This design was run with modified .lib files in place of the original ASAP7 PDK's. Gate delays, capacitances and power were changed (see the excerpt below), so these are not the results of the original ASAP7. The PDK's .lef, .gds and wire RC files are unchanged.

$ cat src/rtl/crc_stream.sv
// Beat-parallel streaming CRC engine: DATA_W message bits per accepted beat,
// one registered result per frame on a valid/ready output with a beat count.
module crc_stream #(
  parameter int unsigned        CRC_W  = 16,
  parameter logic [CRC_W-1:0]   POLY   = CRC_W'(16'h8005),
  parameter logic [CRC_W-1:0]   INIT   = '0,
  parameter logic [CRC_W-1:0]   XOROUT = '0,
  parameter int unsigned        DATA_W = 8,
  parameter bit                 REFIN  = 1'b0,
  parameter bit                 REFOUT = 1'b0
) (
  input  logic              clk_i,
  input  logic              rst_ni,
  input  logic              clear_i,
  input  logic              s_valid_i,
  output logic              s_ready_o,
  input  logic [DATA_W-1:0] s_data_i,
  input  logic              s_last_i,
  output logic              crc_valid_o,
  input  logic              crc_ready_i,
  output logic [CRC_W-1:0]  crc_o,
  output logic [15:0]       len_o
);

  typedef enum logic [1:0] {
    ST_IDLE,
    ST_RUN,
    ST_DONE
  } state_e;

  state_e             state_q, state_d;
  logic [CRC_W-1:0]   crc_reg_q, crc_reg_d;
  logic [15:0]        cnt_q, cnt_d;
  logic [CRC_W-1:0]   crc_out_q, crc_out_d;
  logic [15:0]        len_q, len_d;

  logic               beat_fire;
  logic [CRC_W-1:0]   crc_step;
  logic [15:0]        cnt_inc;

  // Unrolled shift-register division: DATA_W serial steps collapse into one cycle.
  function automatic logic [CRC_W-1:0] crc_advance(input logic [CRC_W-1:0] crc_in,
                                                   input logic [DATA_W-1:0] data);
    logic [CRC_W-1:0] c;
    logic             b;
    c = crc_in;
    for (int unsigned i = 0; i < DATA_W; i++) begin
      b = REFIN ? data[i] : data[DATA_W-1-i];
      c = {c[CRC_W-2:0], 1'b0} ^ ((c[CRC_W-1] ^ b) ? POLY : '0);
    end
    return c;
  endfunction

  function automatic logic [CRC_W-1:0] reflect(input logic [CRC_W-1:0] v);
    logic [CRC_W-1:0] r;
    r = '0;
    for (int unsigned i = 0; i < CRC_W; i++) begin
      r[i] = v[CRC_W-1-i];
    end
    return r;
  endfunction

  assign s_ready_o   = (state_q != ST_DONE);
  assign crc_valid_o = (state_q == ST_DONE);
  assign crc_o       = crc_out_q;
  assign len_o       = len_q;

  assign beat_fire = s_valid_i & s_ready_o;
  assign crc_step  = crc_advance(crc_reg_q, s_data_i);
  assign cnt_inc   = (cnt_q == 16'hFFFF) ? cnt_q : cnt_q + 16'd1;

  always_comb begin
    state_d   = state_q;
    crc_reg_d = crc_reg_q;
    cnt_d     = cnt_q;
    crc_out_d = crc_out_q;
    len_d     = len_q;

    if (clear_i) begin
      state_d   = ST_IDLE;
      crc_reg_d = INIT;
      cnt_d     = '0;
    end else begin
      unique case (state_q)
        ST_IDLE, ST_RUN: begin
          if (beat_fire) begin
            if (s_last_i) begin
              state_d   = ST_DONE;
              crc_out_d = (REFOUT ? reflect(crc_step) : crc_step) ^ XOROUT;
              len_d     = cnt_inc;
              crc_reg_d = INIT;
              cnt_d     = '0;
            end else begin
              state_d   = ST_RUN;
              crc_reg_d = crc_step;
              cnt_d     = cnt_inc;
            end
          end
        end
        ST_DONE: begin
          if (crc_ready_i) begin
            state_d = ST_IDLE;
          end
        end
        default: state_d = ST_IDLE;
      endcase
    end
  end

  always_ff @(posedge clk_i) begin
    if (!rst_ni) begin
      state_q   <= ST_IDLE;
      crc_reg_q <= INIT;
      cnt_q     <= '0;
      crc_out_q <= '0;
      len_q     <= '0;
    end else begin
      state_q   <= state_d;
      crc_reg_q <= crc_reg_d;
      cnt_q     <= cnt_d;
      crc_out_q <= crc_out_d;
      len_q     <= len_d;
    end
  end

endmodule

$ cat config.mk
export PLATFORM = asap7
export DESIGN_NAME = crc_stream
export DESIGN_NICKNAME = d
export VERILOG_FILES = /design/src/rtl/crc_stream.sv
export SDC_FILE = /design/constraint.sdc
export NUM_CORES = 1
export LEC_CHECK = 0
export BUFFER_PORTS_ARGS = -buffer_cell BUFx2_ASAP7_75t_R
export CAP_MARGIN = 40
export CORE_ASPECT_RATIO = 0.6
export CORE_MARGIN = 1
export CORE_UTILIZATION = 55
export CORNER = WC
export CTS_BUF_LIST = BUFx4_ASAP7_75t_R BUFx8_ASAP7_75t_R BUFx16f_ASAP7_75t_R
export DETAILED_ROUTE_END_ITERATION = 6
export PLACE_DENSITY = 0.78
export SKIP_LAST_GASP = 1
export SYNTH_ARGS = -nofsm -noshare
export SYNTH_HDL_FRONTEND = slang
export SYNTH_SLANG_ARGS = --single-unit
export WC_NLDM_LIB_FILES = /design/modified/asap7sc7p5t_AO_RVT_SS_nldm_211120.lib /design/modified/asap7sc7p5t_INVBUF_RVT_SS_nldm_220122.lib /design/modified/asap7sc7p5t_OA_RVT_SS_nldm_211120.lib /design/modified/asap7sc7p5t_SIMPLE_RVT_SS_nldm_211120.lib /design/modified/asap7sc7p5t_SEQ_RVT_SS_nldm_220123.lib
$ cat constraint.sdc
# times in ps, capacitances in fF
create_clock -name clk_i -period 515 [get_ports clk_i]
set_input_delay 77.25 -clock clk_i [delete_from_list [all_inputs] [get_ports clk_i]]
set_output_delay 77.25 -clock clk_i [all_outputs]
set_load 2 [all_outputs]
$ cat asap7_excerpts/config.mk
# From asap7/config.mk (excerpt)
# The design's config.mk overrides what is set with ?=.
export DONT_USE_CELLS          = *x1p*_ASAP7* *xp*_ASAP7*
export DONT_USE_CELLS          += SDF* ICG*
export PLACE_DENSITY ?= 0.60
export MIN_ROUTING_LAYER       ?= M2
export MIN_CLK_ROUTING_LAYER   ?= M4
export MAX_ROUTING_LAYER       ?= M7
$ cat asap7_excerpts/tech.lef
# From asap7/lef/asap7_tech_1x_201209.lef (excerpt)
LAYER M2
  TYPE ROUTING ;
  DIRECTION HORIZONTAL ;
  WIDTH 0.018 ;
  PITCH 0.045 0.036 ;
END M2
LAYER M3
  TYPE ROUTING ;
  DIRECTION VERTICAL ;
  PITCH 0.036 ;
  WIDTH 0.018 ;
END M3
LAYER M4
  TYPE ROUTING ;
  DIRECTION HORIZONTAL ;
  PITCH 0.048 ;
  WIDTH 0.024 ;
END M4
LAYER M5
  TYPE ROUTING ;
  DIRECTION VERTICAL ;
  PITCH 0.048 ;
  WIDTH 0.024 ;
END M5
LAYER M6
  TYPE ROUTING ;
  DIRECTION HORIZONTAL ;
  PITCH 0.064 ;
  WIDTH 0.032 ;
END M6
LAYER M7
  TYPE ROUTING ;
  DIRECTION VERTICAL ;
  PITCH 0.064 ;
  WIDTH 0.032 ;
  TYPE ROUTING ;
  DIRECTION VERTICAL ;
END M7
# From asap7/lef/asap7sc7p5t_28_R_1x_220121a.lef (excerpt)
SITE asap7sc7p5t
  CLASS CORE ;
  SIZE 0.054 BY 0.270 ;
END asap7sc7p5t
$ cat asap7_excerpts/setRC.tcl
# From asap7/setRC.tcl (excerpt)
# Resistance in kohm and capacitance in fF, per um of wire. Final timing uses extracted values instead.
set_layer_rc -layer M2 -resistance 4.62311E-02 -capacitance 1.84542E-01
set_layer_rc -layer M3 -resistance 3.63251E-02 -capacitance 1.53955E-01
set_layer_rc -layer M4 -resistance 2.03083E-02 -capacitance 1.89434E-01
set_layer_rc -layer M5 -resistance 1.93005E-02 -capacitance 1.71593E-01
set_layer_rc -layer M6 -resistance 1.18619E-02 -capacitance 1.76146E-01
set_layer_rc -layer M7 -resistance 1.25311E-02 -capacitance 1.47030E-01
set_wire_rc -signal -resistance 3.23151E-02 -capacitance 1.73323E-01
set_wire_rc -clock -resistance 5.13971E-02 -capacitance 1.44549E-01
$ cat asap7_excerpts/modified/cells.lib
/* modified .lib: these are not the original PDK's values */
/* An excerpt, not the whole library; the values are the modified ones that the flow read. It holds,
   for a selection of cell families, the type with the most total area after synthesis of run 1.
   Some cells of the worst setup path after layout of run 1 are included. Some of that path's arcs
   have their delay table, with only the index points near the path's slews and loads. The other
   tables are samples, cut to their first index points. Units and nominal conditions, the same in
   each file, are given once. Other cells, attributes and tables are omitted. */
/* /design/modified/asap7sc7p5t_AO_RVT_SS_nldm_211120.lib (modified) */
library (asap7sc7p5t_AO_RVT_SS_nldm_211120) {
  delay_model : table_lookup;
  capacitive_load_unit (1,ff);
  leakage_power_unit : "1pW";
  time_unit : "1ps";
  voltage_unit : "1V";
  nom_voltage : 0.63;
  lu_table_template (delay_template_7x7_x1) {
    variable_1 : input_net_transition;
    variable_2 : total_output_net_capacitance;
  }
  cell (AO21x1_ASAP7_75t_R) {
    area : 0.08748;
    leakage_power () {
      value : 2951.8;
    }
    pin (Y) {
      direction : output;
      function : "(A1 * A2) + (B)";
      timing () {
        related_pin : "A1";
        timing_sense : positive_unate;
        timing_type : combinational;
        cell_rise (delay_template_7x7_x1) {
          index_1 ("5, 10");
          index_2 ("0.72, 1.44");
          values ( \
            "18.8884, 22.9077", \
            "19.855, 23.8767" \
          );
        }
      }
    }
    pin (A1) {
      direction : input;
      capacitance : 0.545376;
      rise_capacitance : 0.545376;
      fall_capacitance : 0.537484;
    }
    pin (A2) {
      direction : input;
      capacitance : 0.559947;
      rise_capacitance : 0.559695;
      fall_capacitance : 0.559947;
    }
    pin (B) {
      direction : input;
      capacitance : 0.560889;
      rise_capacitance : 0.556861;
      fall_capacitance : 0.560889;
    }
  }
}
/* /design/modified/asap7sc7p5t_INVBUF_RVT_SS_nldm_220122.lib (modified) */
library (asap7sc7p5t_INVBUF_RVT_SS_nldm_211120) {
  lu_table_template (delay_template_7x7_x1) {
    variable_1 : input_net_transition;
    variable_2 : total_output_net_capacitance;
  }
  power_lut_template (power_template_7x7_x1) {
    variable_1 : input_transition_time;
    variable_2 : total_output_net_capacitance;
  }
  cell (BUFx2_ASAP7_75t_R) {
    area : 0.0729;
    leakage_power () {
      value : 4771.33;
    }
    pin (Y) {
      direction : output;
      function : "A";
      timing () {
        related_pin : "A";
        timing_sense : positive_unate;
        timing_type : combinational;
        cell_rise (delay_template_7x7_x1) {
          index_1 ("5, 10, 20");
          index_2 ("1.44, 2.88");
          values ( \
            "17.5731, 21.3875", \
            "18.939, 22.7704", \
            "21.5258, 25.3227" \
          );
        }
      }
      internal_power () {
        related_pin : "A";
        rise_power (power_template_7x7_x1) {
          index_1 ("5, 10");
          index_2 ("1.44, 2.88");
          values ( \
            "0.0931151, 0.0973563", \
            "0.0918279, 0.0959269" \
          );
        }
      }
    }
    pin (A) {
      direction : input;
      capacitance : 0.42546;
      rise_capacitance : 0.42546;
      fall_capacitance : 0.425355;
    }
  }
  cell (INVx1_ASAP7_75t_R) {
    area : 0.04374;
    leakage_power () {
      value : 1407.24;
    }
    pin (Y) {
      direction : output;
      function : "!A";
      timing () {
        related_pin : "A";
        timing_sense : negative_unate;
        timing_type : combinational;
        cell_rise (delay_template_7x7_x1) {
          index_1 ("5, 10");
          index_2 ("0.72, 1.44, 2.88");
          values ( \
            "7.7501, 11.4062, 18.6254", \
            "9.13029, 12.8116, 20.0391" \
          );
        }
      }
    }
    pin (A) {
      direction : input;
      capacitance : 0.439862;
      rise_capacitance : 0.439862;
      fall_capacitance : 0.439365;
    }
  }
}
/* /design/modified/asap7sc7p5t_OA_RVT_SS_nldm_211120.lib (modified) */
library (asap7sc7p5t_OA_RVT_SS_nldm_211120) {
  lu_table_template (delay_template_7x7_x1) {
    variable_1 : input_net_transition;
    variable_2 : total_output_net_capacitance;
  }
  power_lut_template (power_template_7x7_x1) {
    variable_1 : input_transition_time;
    variable_2 : total_output_net_capacitance;
  }
  cell (OA211x2_ASAP7_75t_R) {
    area : 0.11664;
    leakage_power () {
      value : 4983.28;
    }
    pin (Y) {
      direction : output;
      function : "(A1 * B * C) + (A2 * B * C)";
      timing () {
        related_pin : "A2";
        timing_sense : positive_unate;
        timing_type : combinational;
        cell_fall (delay_template_7x7_x1) {
          index_1 ("20, 40");
          index_2 ("1.44, 2.88");
          values ( \
            "41.4377, 46.2577", \
            "46.0173, 50.8368" \
          );
        }
      }
      internal_power () {
        related_pin : "C";
        when : "(!A1 * A2 * B)";
        rise_power (power_template_7x7_x1) {
          index_1 ("5, 10");
          index_2 ("1.44, 2.88");
          values ( \
            "0.106711, 0.109507", \
            "0.106209, 0.109014" \
          );
        }
      }
    }
    pin (A1) {
      direction : input;
      capacitance : 0.371065;
      rise_capacitance : 0.369044;
      fall_capacitance : 0.371065;
    }
    pin (A2) {
      direction : input;
      capacitance : 0.39475;
      rise_capacitance : 0.39475;
      fall_capacitance : 0.394381;
    }
    pin (B) {
      direction : input;
      capacitance : 0.299252;
      rise_capacitance : 0.299252;
      fall_capacitance : 0.295147;
    }
    pin (C) {
      direction : input;
      capacitance : 0.307628;
      rise_capacitance : 0.307628;
      fall_capacitance : 0.301981;
    }
  }
}
/* /design/modified/asap7sc7p5t_SIMPLE_RVT_SS_nldm_211120.lib (modified) */
library (asap7sc7p5t_SIMPLE_RVT_SS_nldm_211120) {
  lu_table_template (delay_template_7x7_x1) {
    variable_1 : input_net_transition;
    variable_2 : total_output_net_capacitance;
  }
  cell (AND2x2_ASAP7_75t_R) {
    area : 0.08748;
    leakage_power () {
      value : 4607.26;
    }
    pin (Y) {
      direction : output;
      function : "(A * B)";
    }
    pin (A) {
      direction : input;
      capacitance : 0.340097;
      rise_capacitance : 0.340097;
      fall_capacitance : 0.332237;
    }
    pin (B) {
      direction : input;
      capacitance : 0.372695;
      rise_capacitance : 0.372315;
      fall_capacitance : 0.372695;
    }
  }
  cell (AND2x4_ASAP7_75t_R) {
    area : 0.1458;
    pin (Y) {
      direction : output;
      function : "(A * B)";
      timing () {
        related_pin : "B";
        timing_sense : positive_unate;
        timing_type : combinational;
        cell_rise (delay_template_7x7_x1) {
          index_1 ("20, 40");
          index_2 ("2.88, 5.76, 11.52");
          values ( \
            "31.3906, 36.9383, 46.8083", \
            "37.4898, 43.0267, 52.8868" \
          );
        }
      }
    }
    pin (A) {
      direction : input;
      capacitance : 0.724138;
      rise_capacitance : 0.724138;
      fall_capacitance : 0.709282;
    }
    pin (B) {
      direction : input;
      capacitance : 0.695303;
      rise_capacitance : 0.694894;
      fall_capacitance : 0.695303;
    }
  }
  cell (NAND2x1_ASAP7_75t_R) {
    area : 0.08748;
    leakage_power () {
      value : 1519.65;
    }
    pin (Y) {
      direction : output;
      function : "(!A) + (!B)";
      timing () {
        related_pin : "A";
        timing_sense : negative_unate;
        timing_type : combinational;
        cell_rise (delay_template_7x7_x1) {
          index_1 ("5, 10, 20");
          index_2 ("0.72, 1.44, 2.88");
          values ( \
            "9.66157, 12.7251, 18.7231", \
            "10.7228, 13.8127, 19.8356", \
            "13.0062, 16.0773, 22.1004" \
          );
        }
      }
    }
    pin (A) {
      direction : input;
      capacitance : 0.656678;
      rise_capacitance : 0.656678;
      fall_capacitance : 0.633618;
    }
    pin (B) {
      direction : input;
      capacitance : 0.656355;
      rise_capacitance : 0.65629;
      fall_capacitance : 0.656355;
    }
  }
  cell (NOR2x1_ASAP7_75t_R) {
    area : 0.08748;
    leakage_power () {
      value : 1866.49;
    }
    pin (Y) {
      direction : output;
      function : "(!A * !B)";
    }
    pin (A) {
      direction : input;
      capacitance : 1.00602;
      rise_capacitance : 0.977008;
      fall_capacitance : 1.00602;
    }
    pin (B) {
      direction : input;
      capacitance : 1.02255;
      rise_capacitance : 1.02255;
      fall_capacitance : 1.02071;
    }
  }
  cell (NOR2x2_ASAP7_75t_R) {
    area : 0.1458;
    pin (Y) {
      direction : output;
      function : "(!A * !B)";
      timing () {
        related_pin : "B";
        timing_sense : negative_unate;
        timing_type : combinational;
        cell_rise (delay_template_7x7_x1) {
          index_1 ("20, 40, 80");
          index_2 ("1.44, 2.88, 5.76");
          values ( \
            "16.5113, 21.2655, 30.5103", \
            "20.5353, 26.806, 36.7735", \
            "25.4048, 33.8411, 47.2298" \
          );
        }
      }
    }
    pin (A) {
      direction : input;
      capacitance : 1.93684;
      rise_capacitance : 1.88164;
      fall_capacitance : 1.93684;
    }
    pin (B) {
      direction : input;
      capacitance : 2.06213;
      rise_capacitance : 2.06213;
      fall_capacitance : 2.05943;
    }
  }
  cell (OR3x1_ASAP7_75t_R) {
    area : 0.08748;
    leakage_power () {
      value : 1946.82;
    }
    pin (Y) {
      direction : output;
      function : "(A) + (B) + (C)";
      timing () {
        related_pin : "C";
        timing_sense : positive_unate;
        timing_type : combinational;
        cell_fall (delay_template_7x7_x1) {
          index_1 ("40, 80, 160");
          index_2 ("2.88, 5.76, 11.52, 23.04");
          values ( \
            "59.3156, 73.593, 99.9102, 151.346", \
            "65.1435, 79.5587, 105.956, 157.378", \
            "73.3855, 88.1849, 114.942, 166.645" \
          );
        }
      }
    }
    pin (A) {
      direction : input;
      capacitance : 0.494261;
      rise_capacitance : 0.494261;
      fall_capacitance : 0.493595;
    }
    pin (B) {
      direction : input;
      capacitance : 0.459813;
      rise_capacitance : 0.453878;
      fall_capacitance : 0.459813;
    }
    pin (C) {
      direction : input;
      capacitance : 0.460282;
      rise_capacitance : 0.452241;
      fall_capacitance : 0.460282;
    }
  }
  cell (OR3x2_ASAP7_75t_R) {
    area : 0.10206;
    pin (Y) {
      direction : output;
      function : "(A) + (B) + (C)";
      timing () {
        related_pin : "C";
        timing_sense : positive_unate;
        timing_type : combinational;
        cell_fall (delay_template_7x7_x1) {
          index_1 ("20, 40, 80, 160");
          index_2 ("2.88, 5.76");
          values ( \
            "58.7054, 68.0671", \
            "62.0657, 71.4034", \
            "68.2473, 77.6348", \
            "77.3889, 87.2096" \
          );
        }
      }
    }
    pin (A) {
      direction : input;
      capacitance : 0.494766;
      rise_capacitance : 0.494766;
      fall_capacitance : 0.4939;
    }
    pin (B) {
      direction : input;
      capacitance : 0.457884;
      rise_capacitance : 0.45146;
      fall_capacitance : 0.457884;
    }
    pin (C) {
      direction : input;
      capacitance : 0.484466;
      rise_capacitance : 0.47684;
      fall_capacitance : 0.484466;
    }
  }
  cell (XNOR2x1_ASAP7_75t_R) {
    area : 0.17496;
    leakage_power () {
      value : 4952.21;
    }
    pin (Y) {
      direction : output;
      function : "(A * B) + (!A * !B)";
      timing () {
        related_pin : "A";
        timing_sense : positive_unate;
        timing_type : combinational;
        when : "B";
        cell_rise (delay_template_7x7_x1) {
          index_1 ("5, 10, 20");
          index_2 ("0.72, 1.44");
          values ( \
            "26.8709, 30.1086", \
            "28.2368, 31.3994", \
            "31.5053, 34.5513" \
          );
        }
      }
    }
    pin (A) {
      direction : input;
      capacitance : 1.01696;
      rise_capacitance : 1.00824;
      fall_capacitance : 1.01696;
    }
    pin (B) {
      direction : input;
      capacitance : 1.0234;
      rise_capacitance : 1.0192;
      fall_capacitance : 1.0234;
    }
  }
}
/* /design/modified/asap7sc7p5t_SEQ_RVT_SS_nldm_220123.lib (modified) */
library (asap7sc7p5t_SEQ_RVT_SS_nldm_220123) {
  lu_table_template (delay_template_7x7) {
    variable_1 : input_net_transition;
    variable_2 : total_output_net_capacitance;
  }
  power_lut_template (passive_power_template_7x1) {
    variable_1 : input_transition_time;
  }
  cell (DFFHQNx1_ASAP7_75t_R) {
    area : 0.2916;
    leakage_power () {
      value : 3966.78;
    }
    pin (QN) {
      direction : output;
      function : "IQN";
      timing () {
        related_pin : "CLK";
        timing_sense : non_unate;
        timing_type : rising_edge;
        cell_fall (delay_template_7x7) {
          index_1 ("10, 20, 40");
          index_2 ("1.44, 2.88, 5.76");
          values ( \
            "85.3849, 99.5232, 120.092", \
            "89.2932, 103.421, 123.998", \
            "96.667, 110.798, 131.379" \
          );
        }
      }
    }
    pin (CLK) {
      direction : input;
      capacitance : 0.415373;
      rise_capacitance : 0.415307;
      fall_capacitance : 0.415373;
      internal_power () {
        when : "(!D * !QN)";
        fall_power (passive_power_template_7x1) {
          index_1 ("5, 10, 20");
          values ( \
            "0.460328, 0.458183, 0.454004" \
          );
        }
      }
    }
    pin (D) {
      direction : input;
      capacitance : 0.487995;
      rise_capacitance : 0.487995;
      fall_capacitance : 0.482351;
    }
    ff (IQN,IQNN) {
      clocked_on : "CLK";
      next_state : "!D";
    }
  }
}
Results with the modified .lib:
# The excerpt's cells in the synthesized netlist of run 1
[synth_cells_by_type] lib_cell="DFFHQNx1" count=66 total_area_um2=19.246
[synth_cells_by_type] lib_cell="BUFx2" count=52 total_area_um2=3.791
[synth_cells_by_type] lib_cell="OA211x2" count=28 total_area_um2=3.266
[synth_cells_by_type] lib_cell="AND2x2" count=28 total_area_um2=2.449
[synth_cells_by_type] lib_cell="NAND2x1" count=27 total_area_um2=2.362
[synth_cells_by_type] lib_cell="XNOR2x1" count=12 total_area_um2=2.100
[synth_cells_by_type] lib_cell="INVx1" count=47 total_area_um2=2.056
[synth_cells_by_type] lib_cell="NOR2x1" count=17 total_area_um2=1.487
[synth_cells_by_type] lib_cell="OR3x1" count=15 total_area_um2=1.312
[synth_cells_by_type] lib_cell="AO21x1" count=9 total_area_um2=0.787
[synth_cells_by_type] lib_cell="OR3x2" count=2 total_area_um2=0.204
[synth_cells_by_type] lib_cell="AND2x4" count=1 total_area_um2=0.146
[synth_cells_by_type] lib_cell="NOR2x2" count=1 total_area_um2=0.146
[synth_cells_by_type] lib_cell="types not in the excerpt (19)" count=99 total_area_um2=12.072
[synth_cells_by_type] lib_cell="all cells" count=404 total_area_um2=51.424

# Slew, load and delay along the final worst setup path of run 1
# With extracted wires. A load is pins plus wire; the timer also models wire resistance, so a delay can differ from the table's value at that load.
[layout_path_start] kind="reg-to-reg" launch_clk_at_ps=61.1
[layout_arcs] lib_cell="DFFHQNx1" pins="CLK to QN" edges="rise to fall" wire_delay_in_ps=0.0 input_transition_ps=21.8 fanout=5 load_fF=3.80 arc_delay_ps=110.5 out_arrival_ps=171.6
[layout_arcs] lib_cell="OR3x1" pins="B to Y" edges="fall to fall" wire_delay_in_ps=0.2 input_transition_ps=70.3 fanout=6 load_fF=5.26 arc_delay_ps=76.5 out_arrival_ps=248.3
[layout_arcs] lib_cell="OR3x1" pins="C to Y" edges="fall to fall" wire_delay_in_ps=0.7 input_transition_ps=61.2 fanout=7 load_fF=6.78 arc_delay_ps=81.1 out_arrival_ps=330.1
[layout_arcs] lib_cell="OR3x2" pins="C to Y" edges="fall to fall" wire_delay_in_ps=0.5 input_transition_ps=74.6 fanout=5 load_fF=5.49 arc_delay_ps=75.4 out_arrival_ps=406.0
[layout_arcs] lib_cell="NOR2x2" pins="B to Y" edges="fall to rise" wire_delay_in_ps=1.1 input_transition_ps=42.2 fanout=2 load_fF=1.40 arc_delay_ps=20.6 out_arrival_ps=427.7
[layout_arcs] lib_cell="AND2x4" pins="B to Y" edges="rise to rise" wire_delay_in_ps=0.1 input_transition_ps=25.4 fanout=2 load_fF=2.36 arc_delay_ps=32.0 out_arrival_ps=459.8
[layout_arcs] lib_cell="NOR2x1" pins="B to Y" edges="rise to fall" wire_delay_in_ps=0.1 input_transition_ps=17.7 fanout=1 load_fF=0.63 arc_delay_ps=14.0 out_arrival_ps=473.9
[layout_arcs] lib_cell="OA211x2" pins="A2 to Y" edges="fall to fall" wire_delay_in_ps=0.1 input_transition_ps=27.0 fanout=1 load_fF=0.63 arc_delay_ps=40.3 out_arrival_ps=514.3
[layout_capture] arrival_time_ps=514.4 required_time_ps=572.2 setup_slack_ps=57.8

Results with the modified .lib:
==> results of run 1 <==
[cells by family (layout without fill, tap and decap cells)]
| family | after synthesis | after routing | synth area share |
|---|---|---|---|
| xor gates and xnor gates | 28 | 28 | 0.0907 |
| AOI/OAI and AO/OA | 88 | 88 | 0.199 |
| DFF | 66 | 66 | 0.374 |
| and+or+nand+nor | 117 | 117 | 0.209 |
| buffers and inverters | 105 | 114 | 0.127 |
[worst reg2reg max path: stages, from the launching register on]
cell and delay (ps):
DFFHQNx1 111, OR3x1 77, OR3x1 82, OR3x2 76, NOR2x2 22, AND2x4 32, NOR2x1 14, OA211x2 40
[final cells by class]
type | instances | area, um^2 | share of cell area
clock buffers | 11 | 1.12 | 0.0209
clock inverters | 4 | 0.292 | 0.00542
inverters | 47 | 2.06 | 0.0382
multi-input cells | 233 | 25.6 | 0.476
flip-flops and latches | 66 | 19.2 | 0.357
well taps | 54 | 1.57 | 0.0292
repair buffers | 52 | 3.92 | 0.0728
[layer usage]
| layer | track usage | vias to the layer above | part of all wire |
|---|---|---|---|
| M1 | - | 1296 | - |
| M2 | 0.232 | 1815 | 0.46 |
| M3 | 0.129 | 234 | 0.38 |
| M4 | 0.0421 | 30 | 0.14 |
| M5 | 0.0217 | 2 | 0.021 |
| M6 | 0 | 0 | 0 |
| M7 | 0 | - | 0 |
[power by group through the flow]
stage | sequential [uW] | clock (uW) | combinational, uW
after floorplan | 132 | 0 | 30.2
after global placement | 133 | 0 | 34.6
after detailed placement | 133 | 0 | 34.8
after CTS | 129 | 61.8 | 34.9
after global routing | 129 | 66.4 | 36.6
final | 129 | 61.5 | 34.8
[layout by cell type, fill, tap and decap left out, types with 2 or more instances in the layout]
master / count
NAND2x1: 27
OR3x1: 15
DFFHQNx1: 66
OA21x2: 21
INVx2: 2
OR3x2: 2
XOR2x2: 3
AOI21x1: 2
BUFx2: 47
OAI22x1: 12
AND3x1: 12
AOI211x1: 2
AND2x2: 28
OR4x1: 4
INVx1: 47
AO21x1: 9
AND5x1: 2
BUFx3: 4
XNOR2x1: 12
AO22x1: 2
OAI21x1: 6
BUFx4: 11
OA211x2: 28
NOR2x1: 17
AO32x1: 5
OR2x2: 5
XNOR2x2: 13
[stage by stage]
| step | power, uW | setup WS (ps) |
|---|---|---|
| after global routing | 232 | 49.3 |
| after global placement | 167 | 74.0 |
| after floorplan | 163 | 86.8 |
| final | 225 | 57.8 |
| after CTS | 225 | 62.1 |
| after detailed placement | 168 | 64.7 |
[sequential cells by signal (all words and copies together) (netlist names)]
name / flops
cnt_q: 16
crc_reg_q: 16
len_o: 16
crc_o: 16
state_q: 2
[worst min path at each step]
stage / cells past startpoint / to
2_1_floorplan: 2 / state_q[1]
5_1_grt: 3 / state_q[1]
6_report: 3 / state_q[1]
3_3_place_gp: 1 / state_q[0]
4_1_cts: 3 / state_q[1]
3_5_place_dp: 1 / state_q[0]
==> metrics, run 1 <==
switching power=59.6 uW; GPL Wtd Cong=0.571; Worst EP required=572 ps; postcts setup bufs=0; first-pass GRT wire length=1470 um; Clock Root Buffer=BUFx4; Synth area leaders=DFFHQNx1 (37%), BUFx2 (7.4%), OA211x2 (6.4%), AND2x2 (4.8%), NAND2x1 (4.6%); Relative slew margins=0.528; Initial Utilization=0.568; post-cts hold buffer count=0; top cell type's share of synthesized area=0.374; Seq/Total Area, Yosys=0.374; yosys warns=1; post-route ant nets=0; worst reg2reg path endpoint=cnt_q[14]; Main synth FF type=DFFHQNx1; Pins Over Slew Limit=0; Die H=9.49 um; drt pass-1 iters=3; routed length on M2=428 um; Post-Syn Nets=418; total routed wirelength=939 um; port bufs=47; distinct cell type count after synthesis=32; final core utilization=0.595; Critical Path End=cnt_q[14]; Skew-Pair Late Insertion Delay=62 ps; Fin Hold WS=40.6 ps; Rows=27; CP Buf/Inv Count=0; hpwl dp=689 um; largest net degree at the start of global routing=37; M3 routed WL=361 um; min-delay src=crc_ready_i; clk buf depth=2; Clk pin slew, worst setup/hold paths=22 ps; FF-to-FF Start=cnt_q[1]; placed cell count=452; WL/cell=2.01 um; max cap viols=0; Int Pwr=164 uW; Worst Tran Pin Value=151 ps; Lkg Pwr=1.31 uW; most frequent CP cell=OR3x1; Num CTS Buffers=9; VDD IR-drop max=1.09 mV; slowest CP cell=DFFHQNx1; Initial DRC Count=84; IO Count=48; Vias/cell=7.23; total track usage=0.0864; most used standard cell by instance count after synthesis=DFFHQNx1; CP Depth=7; Net Sw Frac=0.265; Setup-failing EPs final=0; Setup crit end kind=flip-flop; status=completed; TritonCTS Sinks=66; crit-path max FO=7; RSZ-0062 raised after global routing=false; Mean Syn Cell Area=0.127 um^2; critical path class=flip-flop to flip-flop; Clk pwr share=0.273; # resized after CTS=0; Syn Std Cell Area=51.4 um^2; crit-path max cell delay=111 ps; Crit path arrival time=514 ps; R2R Setup Slk=58 ps; crit path time final=457 ps; Fillers=477; most common library cells after synthesis=DFFHQNx1 (66), BUFx2 (52), INVx1 (47); share of cells above drive strength 1=0.412; vias in the first global route=2879; logic gate share of total power=0.155; Critical Path Start=cnt_q[1]; leading area contributor after synthesis=DFFHQNx1; cells after synthesis=404; fin area=53.8 um^2; Max Clk Rate=2190 MHz; DR vias=3377; M4 wire len=127 um; Area after DPL=52.4 um^2; Chip Width=14.5 um; area delta synth->final=4.71%; Post-synth ARST share=0; CTS tree=done; crit-path cells=OR3x1 > OR3x1 > OR3x2 > NOR2x2 > AND2x4 > NOR2x1 > OA211x2; Cell Count, Final, Fillers Out=467; core box area=90.5 um^2; area of the die=137 um^2; Layout Skew=4.21 ps; sum of negative setup slack=0 ps; flops & latches, synth=66; period utilization=0.888; Layout Nets=423; Overflow after GRT=0; reg2reg path depth=7; H-tree depth=3; HP Class=primary input to flip-flop; final hold vios=0; sequential power share=0.572; Residual DRC=0; Setup crit start kind=flip-flop; delay-heaviest family, CP=simple AND/OR/NAND/NOR gates; Power Dens Cells=4180 nW/um^2; # diodes=0
(Power assumes the default switching activity.)
==> run 2: changes to the inputs <==
--- a/config.mk
+++ b/config.mk
@@ -9,7 +9,7 @@
 export CAP_MARGIN = 40
 export CORE_ASPECT_RATIO = 0.6
 export CORE_MARGIN = 1
-export CORE_UTILIZATION = 55
+export CORE_UTILIZATION = 53
 export CORNER = WC
 export CTS_BUF_LIST = BUFx4_ASAP7_75t_R BUFx8_ASAP7_75t_R BUFx16f_ASAP7_75t_R
 export DETAILED_ROUTE_END_ITERATION = 6
==> constraint.sdc (replaced) <==
# times in ps, capacitances in fF
create_clock -name clk_i -period 420 [get_ports clk_i]
set_input_delay 63 -clock clk_i [delete_from_list [all_inputs] [get_ports clk_i]]
set_output_delay 63 -clock clk_i [all_outputs]
set_load 2 [all_outputs]
Results with the modified .lib:
==> run 2 against run 1 <==
Against the previous run: first-iteration DRC count decreased by 44%; clock skew is 1.2 ps higher; cell count increased by 6.9%; hold slack got worse by 15 ps; wire length increased by 4.9%; count of clock-buffer cells in the layout shrank 2; register-to-register slack worse by 49 ps; global-route usage up 0.27 points; critical endpoint is now crc_reg_q[15].
==> metrics, run 2 (same netlist as run 1, synthesis figures left out) <==
delay-heaviest family, CP=XOR/XNOR gates; Fillers=488; slowest CP cell=DFFHQNx1; GPL Wtd Cong=0.550; area of the die=142 um^2; period utilization=0.980; max cap viols=0; port bufs=47; Crit path arrival time=457 ps; CP Depth=7; Critical Path Start=crc_reg_q[9]; Clk pin slew, worst setup/hold paths=28 ps; critical path class=flip-flop to flip-flop; CTS tree=done; Overflow after GRT=0; Clock Root Buffer=BUFx4; sum of negative setup slack=0 ps; core box area=92.5 um^2; Lkg Pwr=1.50 uW; min-delay src=crc_ready_i; Place WS=5.25 ps; IO Count=48; clk buf depth=2; hpwl dp=734 um; # diodes=0; Cell Count, Final, Fillers Out=499; Layout Nets=454; post-route ant nets=0; Setup crit start kind=flip-flop; Setup-failing EPs final=0; Setup crit end kind=flip-flop; crit path time final=412 ps; HP Class=primary input to flip-flop; first-pass GRT wire length=1540 um; Num CTS Buffers=9; Final WS setup=8.35 ps; Worst Tran Pin Value=138 ps; crit-path max cell delay=95 ps; H-tree depth=3; Residual DRC=0; WL/cell=1.97 um; R2R Setup Slk=8 ps; VDD IR-drop max=1.69 mV; placed cell count=480; Layout Skew=5.44 ps; Worst EP required=465 ps; DR vias=3420; Initial Utilization=0.556; TritonCTS Sinks=66; commonest cells after routing, fill and taps aside=DFFHQNx1 (66), INVx1 (47), BUFx2 (47); Vias/cell=6.85; Max Clk Rate=2430 MHz; Rows=27; Relative slew margins=0.569; status=completed; Initial DRC Count=47; Fin Hold WS=25.9 ps; crit-path max FO=3; share of cells above drive strength 1=0.454; RSZ-0062 raised after global routing=false; # resized after CTS=0; FF-to-FF Start=crc_reg_q[9]; crit-path cells=XNOR2x1 > XNOR2x2 > XNOR2x1 > XNOR2x1 > XNOR2x1 > AND5x1 > OR3x2; drt pass-1 iters=4; most frequent CP cell=XNOR2x1; area delta synth->final=10.6%; Pins Over Slew Limit=0; Die H=9.63 um; final hold vios=0; reg2reg path depth=7; total routed wirelength=985 um; total track usage=0.0891; commonest non-fill, non-tap cell in the layout=DFFHQNx1; Skew-Pair Late Insertion Delay=64 ps; Critical Path End=crc_reg_q[15]; largest net degree at the start of global routing=27; CP Buf/Inv Count=0; worst reg2reg path endpoint=crc_reg_q[15]; vias in the first global route=3090; Chip Width=14.7 um; Power Dens Cells=5060 nW/um^2
## run 2: cell count changes in the layout (fill, tap and decap cells not counted), sizes merged
cell | before | now
BUF | 63 | 92
INV | 51 | 54
## run 2: how the worst min path moves through the flow
stage / cells after the start / to / slack, ps
global route: 3 / state_q[1] / 22
detailed placement: 3 / state_q[1] / 96
floorplan: 2 / state_q[1] / 78
global placement: 3 / state_q[1] / 95
finish: 3 / state_q[1] / 26
CTS: 3 / state_q[1] / 25
## run 2: cell type report
class	instances	area, um^2	area share
Clock buffer	9	0.919	0.0161
Clock inverter	7	0.758	0.0133
Inverter	47	2.06	0.0361
Multi-Input combinational cell	233	25.6	0.451
Sequential cell	66	19.2	0.338
Tap cell	54	1.57	0.0277
Timing Repair Buffer	83	6.69	0.118
## run 2: through the flow
stage          area [um^2]  total power [uW]   util
2_1_floorplan         51.4               199      -
3_3_place_gp          54.9               207  0.594
3_5_place_dp          54.9               208  0.594
4_1_cts               56.6               287  0.612
5_1_grt               56.9               295  0.615
6_report              56.9               288  0.615
## run 2: worst reg2reg max path: cells and delay by family (launching register included)
kind             cells  stage delay, ps
flip-flops           1              95
XOR/XNOR             5             211
AND/OR/NAND/NOR      2              87
## run 2: where the power goes
group,internal (uW),switching [uW],total (uW)
Combinational,20.3,24.2,45.8
Sequential,156,1.71,157
Clock,27.7,56.5,84.3
## run 2: metal layers
metal	GRT usage	wire length [um]	part of all wire	up-vias
M7	0	0	0	-
M3	0.143	388	0.39	237
M5	0.0136	14	0.014	0
M4	0.0455	135	0.14	20
M6	0	0	0	0
M1	-	-	-	1359
M2	0.235	445	0.45	1804
## run 2: repair_timing
action | in CTS | in global routing
setup buffers | 0 | 3
hold buffers | 0 | 0
endpoints found under the setup margin | 0 | 1
==> run 3: changes to the inputs <==
--- a/config.mk
+++ b/config.mk
@@ -5,7 +5,7 @@
 export SDC_FILE = /design/constraint.sdc
 export NUM_CORES = 1
 export LEC_CHECK = 0
-export BUFFER_PORTS_ARGS = -buffer_cell BUFx2_ASAP7_75t_R
+export BUFFER_PORTS_ARGS = -buffer_cell BUFx4_ASAP7_75t_R
 export CAP_MARGIN = 40
 export CORE_ASPECT_RATIO = 0.6
 export CORE_MARGIN = 1
@@ -13,6 +13,7 @@
 export CORNER = WC
 export CTS_BUF_LIST = BUFx4_ASAP7_75t_R BUFx8_ASAP7_75t_R BUFx16f_ASAP7_75t_R
 export DETAILED_ROUTE_END_ITERATION = 6
+export GPL_ROUTABILITY_DRIVEN = 0
 export PLACE_DENSITY = 0.78
 export SKIP_LAST_GASP = 1
 export SYNTH_ARGS = -nofsm -noshare
Results with the modified .lib:
==> run 3 against run 2 <==
Against the previous run: flip-flop and latch count stayed put; die area stayed put; critical path type unchanged; clock power is 9.1% lower; clock skew is 1.6 ps lower; global-route usage is 0.14 points lower; hold slack better by 6.5 ps.
==> metrics, run 3 (same netlist as run 1, synthesis figures left out) <==
final core utilization=0.620; crit-path max FO=5; CTS tree=done; Max Clk Rate=2460 MHz; drt pass-1 iters=4; IO Count=48; M2 GRT Util=0.243; clk buf depth=2; H-tree depth=3; M4 Usage GRT=0.0345; M3 usage in global routing=0.133; HP Class=primary input to flip-flop; Clock Root Buffer=BUFx4; sequential power share=0.562; Lkg Pwr=1.60 uW; Clk pin slew, worst setup/hold paths=23 ps; crit-path cells=OR4x1 > BUFx3 > OR4x1 > AND3x1 > NAND2x1 > XOR2x2 > AO21x1 > AND2x2; CP Buf/Inv Count=1; Fillers=471; reg2reg path depth=8; hpwl dp=721 um; period utilization=0.968; total track usage=0.0877; area of the die=142 um^2; most frequent CP cell=OR4x1; switching power=74.9 uW; # diodes=0; post-cts hold buffer count=0; Crit path arrival time=448 ps; Vias/cell=6.96; commonest cells after routing, fill and taps aside=DFFHQNx1 (66), BUFx4 (57), INVx1 (47); critical path class=flip-flop to flip-flop; WL/cell=1.95 um; Overflow after GRT=0; TritonCTS Sinks=66; Setup-failing EPs final=0; logic gate share of total power=0.165; Worst EP required=462 ps; Setup crit start kind=flip-flop; status=completed; crit-path max cell delay=93 ps; Top Usage Layer GRT=M2; max cap viols=0; Initial Utilization=0.556; delay-heaviest family, CP=simple AND/OR/NAND/NOR gates; core box area=92.5 um^2; Place WS=11.6 ps; Num CTS Buffers=9; commonest non-fill, non-tap cell in the layout=DFFHQNx1; Layout Nets=447; Chip Width=14.7 um; RSZ-0062 raised after global routing=false; Skew-Pair Late Insertion Delay=61 ps; Clk pwr share=0.273; first-pass GRT wire length=1520 um; Pins Over Slew Limit=0; largest net degree at the start of global routing=36; # resized after CTS=0; CP Depth=8; Residual DRC=0; placed cell count=476; post-route ant nets=0; area delta synth->final=11.5%; Initial DRC Count=85; R2R Setup Slk=14 ps; Die H=9.63 um; Int Pwr=204 uW; Power Dens Cells=4900 nW/um^2; vias in the first global route=2960; postcts setup bufs=0; VDD IR-drop max=1.59 mV; Worst Hold Path Cells=3; crit path time final=406 ps; Worst Tran Pin Value=122 ps; Final WS setup=13.6 ps; Cell Count, Final, Fillers Out=492; slowest CP cell=DFFHQNx1; final hold vios=0; DR vias=3424; Setup crit end kind=flip-flop; share of cells above drive strength 1=0.445; Relative slew margins=0.618; Net Sw Frac=0.267; Rows=27; total routed wirelength=957 um; Layout Skew=3.81 ps; port bufs=47
[run 3: cell types whose count changed in the layout (fill, tap and decap cells not counted)]
cell,change
BUFx6f,-2
INVx5,+1
INVx6,-3
BUFx3,-5
BUFx2,-47
INVx8,-1
BUFx4,+48
INVx2,+2
[run 3: stage by stage]
| stage | power [uW] | setup TNS [ps] | hold slack (ps) | cell area (um^2) |
|---|---|---|---|---|
| final | 281 | 0 | 32.4 | 57.3 |
| after global routing | 288 | 0 | 29.6 | 57.3 |
| after CTS | 282 | 0 | 30.5 | 57.3 |
| after detailed placement | 209 | 0 | 99.8 | 55.8 |
| after global placement | 209 | 0 | 98.5 | 55.8 |
| after floorplan | 199 | -7.43 | 77.7 | 51.4 |
[run 3: worst paths after layout]
check               from          to
min reg2reg     cnt_q[0]    cnt_q[0]
max reg2reg     cnt_q[6]    len_o[9]
min          crc_ready_i  state_q[1]
max             cnt_q[6]    len_o[9]
[run 3: layout make-up]
type	count	area, um^2	share of cell area
Clock inverter	6	0.481	0.00839
Sequential cell	66	19.2	0.336
Tap cell	54	1.57	0.0275
Inverter	47	2.06	0.0359
Timing Repair Buffer	76	7.33	0.128
Multi-Input combinational cell	233	25.6	0.447
Clock buffer	10	1.02	0.0178
[run 3: per-layer routing]
layer	part of all wire	routed length (um)	vias to the layer above
M1	-	-	1344
M2	0.46	441	1798
M3	0.38	366	256
M4	0.14	131	26
M5	0.019	18	0
M6	0	0	0
M7	0	0	-
[run 3: worst register-to-register path, stage delays in order (launching register included)]
cell and delay [ps]:
DFFHQNx1 93, OR4x1 64, BUFx3 25, OR4x1 62
AND3x1 46, NAND2x1 20, XOR2x2 34, AO21x1 19
AND2x2 27
[run 3: power groups by stage]
stage	clock (uW)	sequential [uW]	combinational, uW
2_1_floorplan	0	162	36.8
3_3_place_gp	0	163	45.9
3_5_place_dp	0	163	46.5
4_1_cts	77.3	158	46.6
5_1_grt	82.0	158	48.7
6_report	76.6	158	46.5
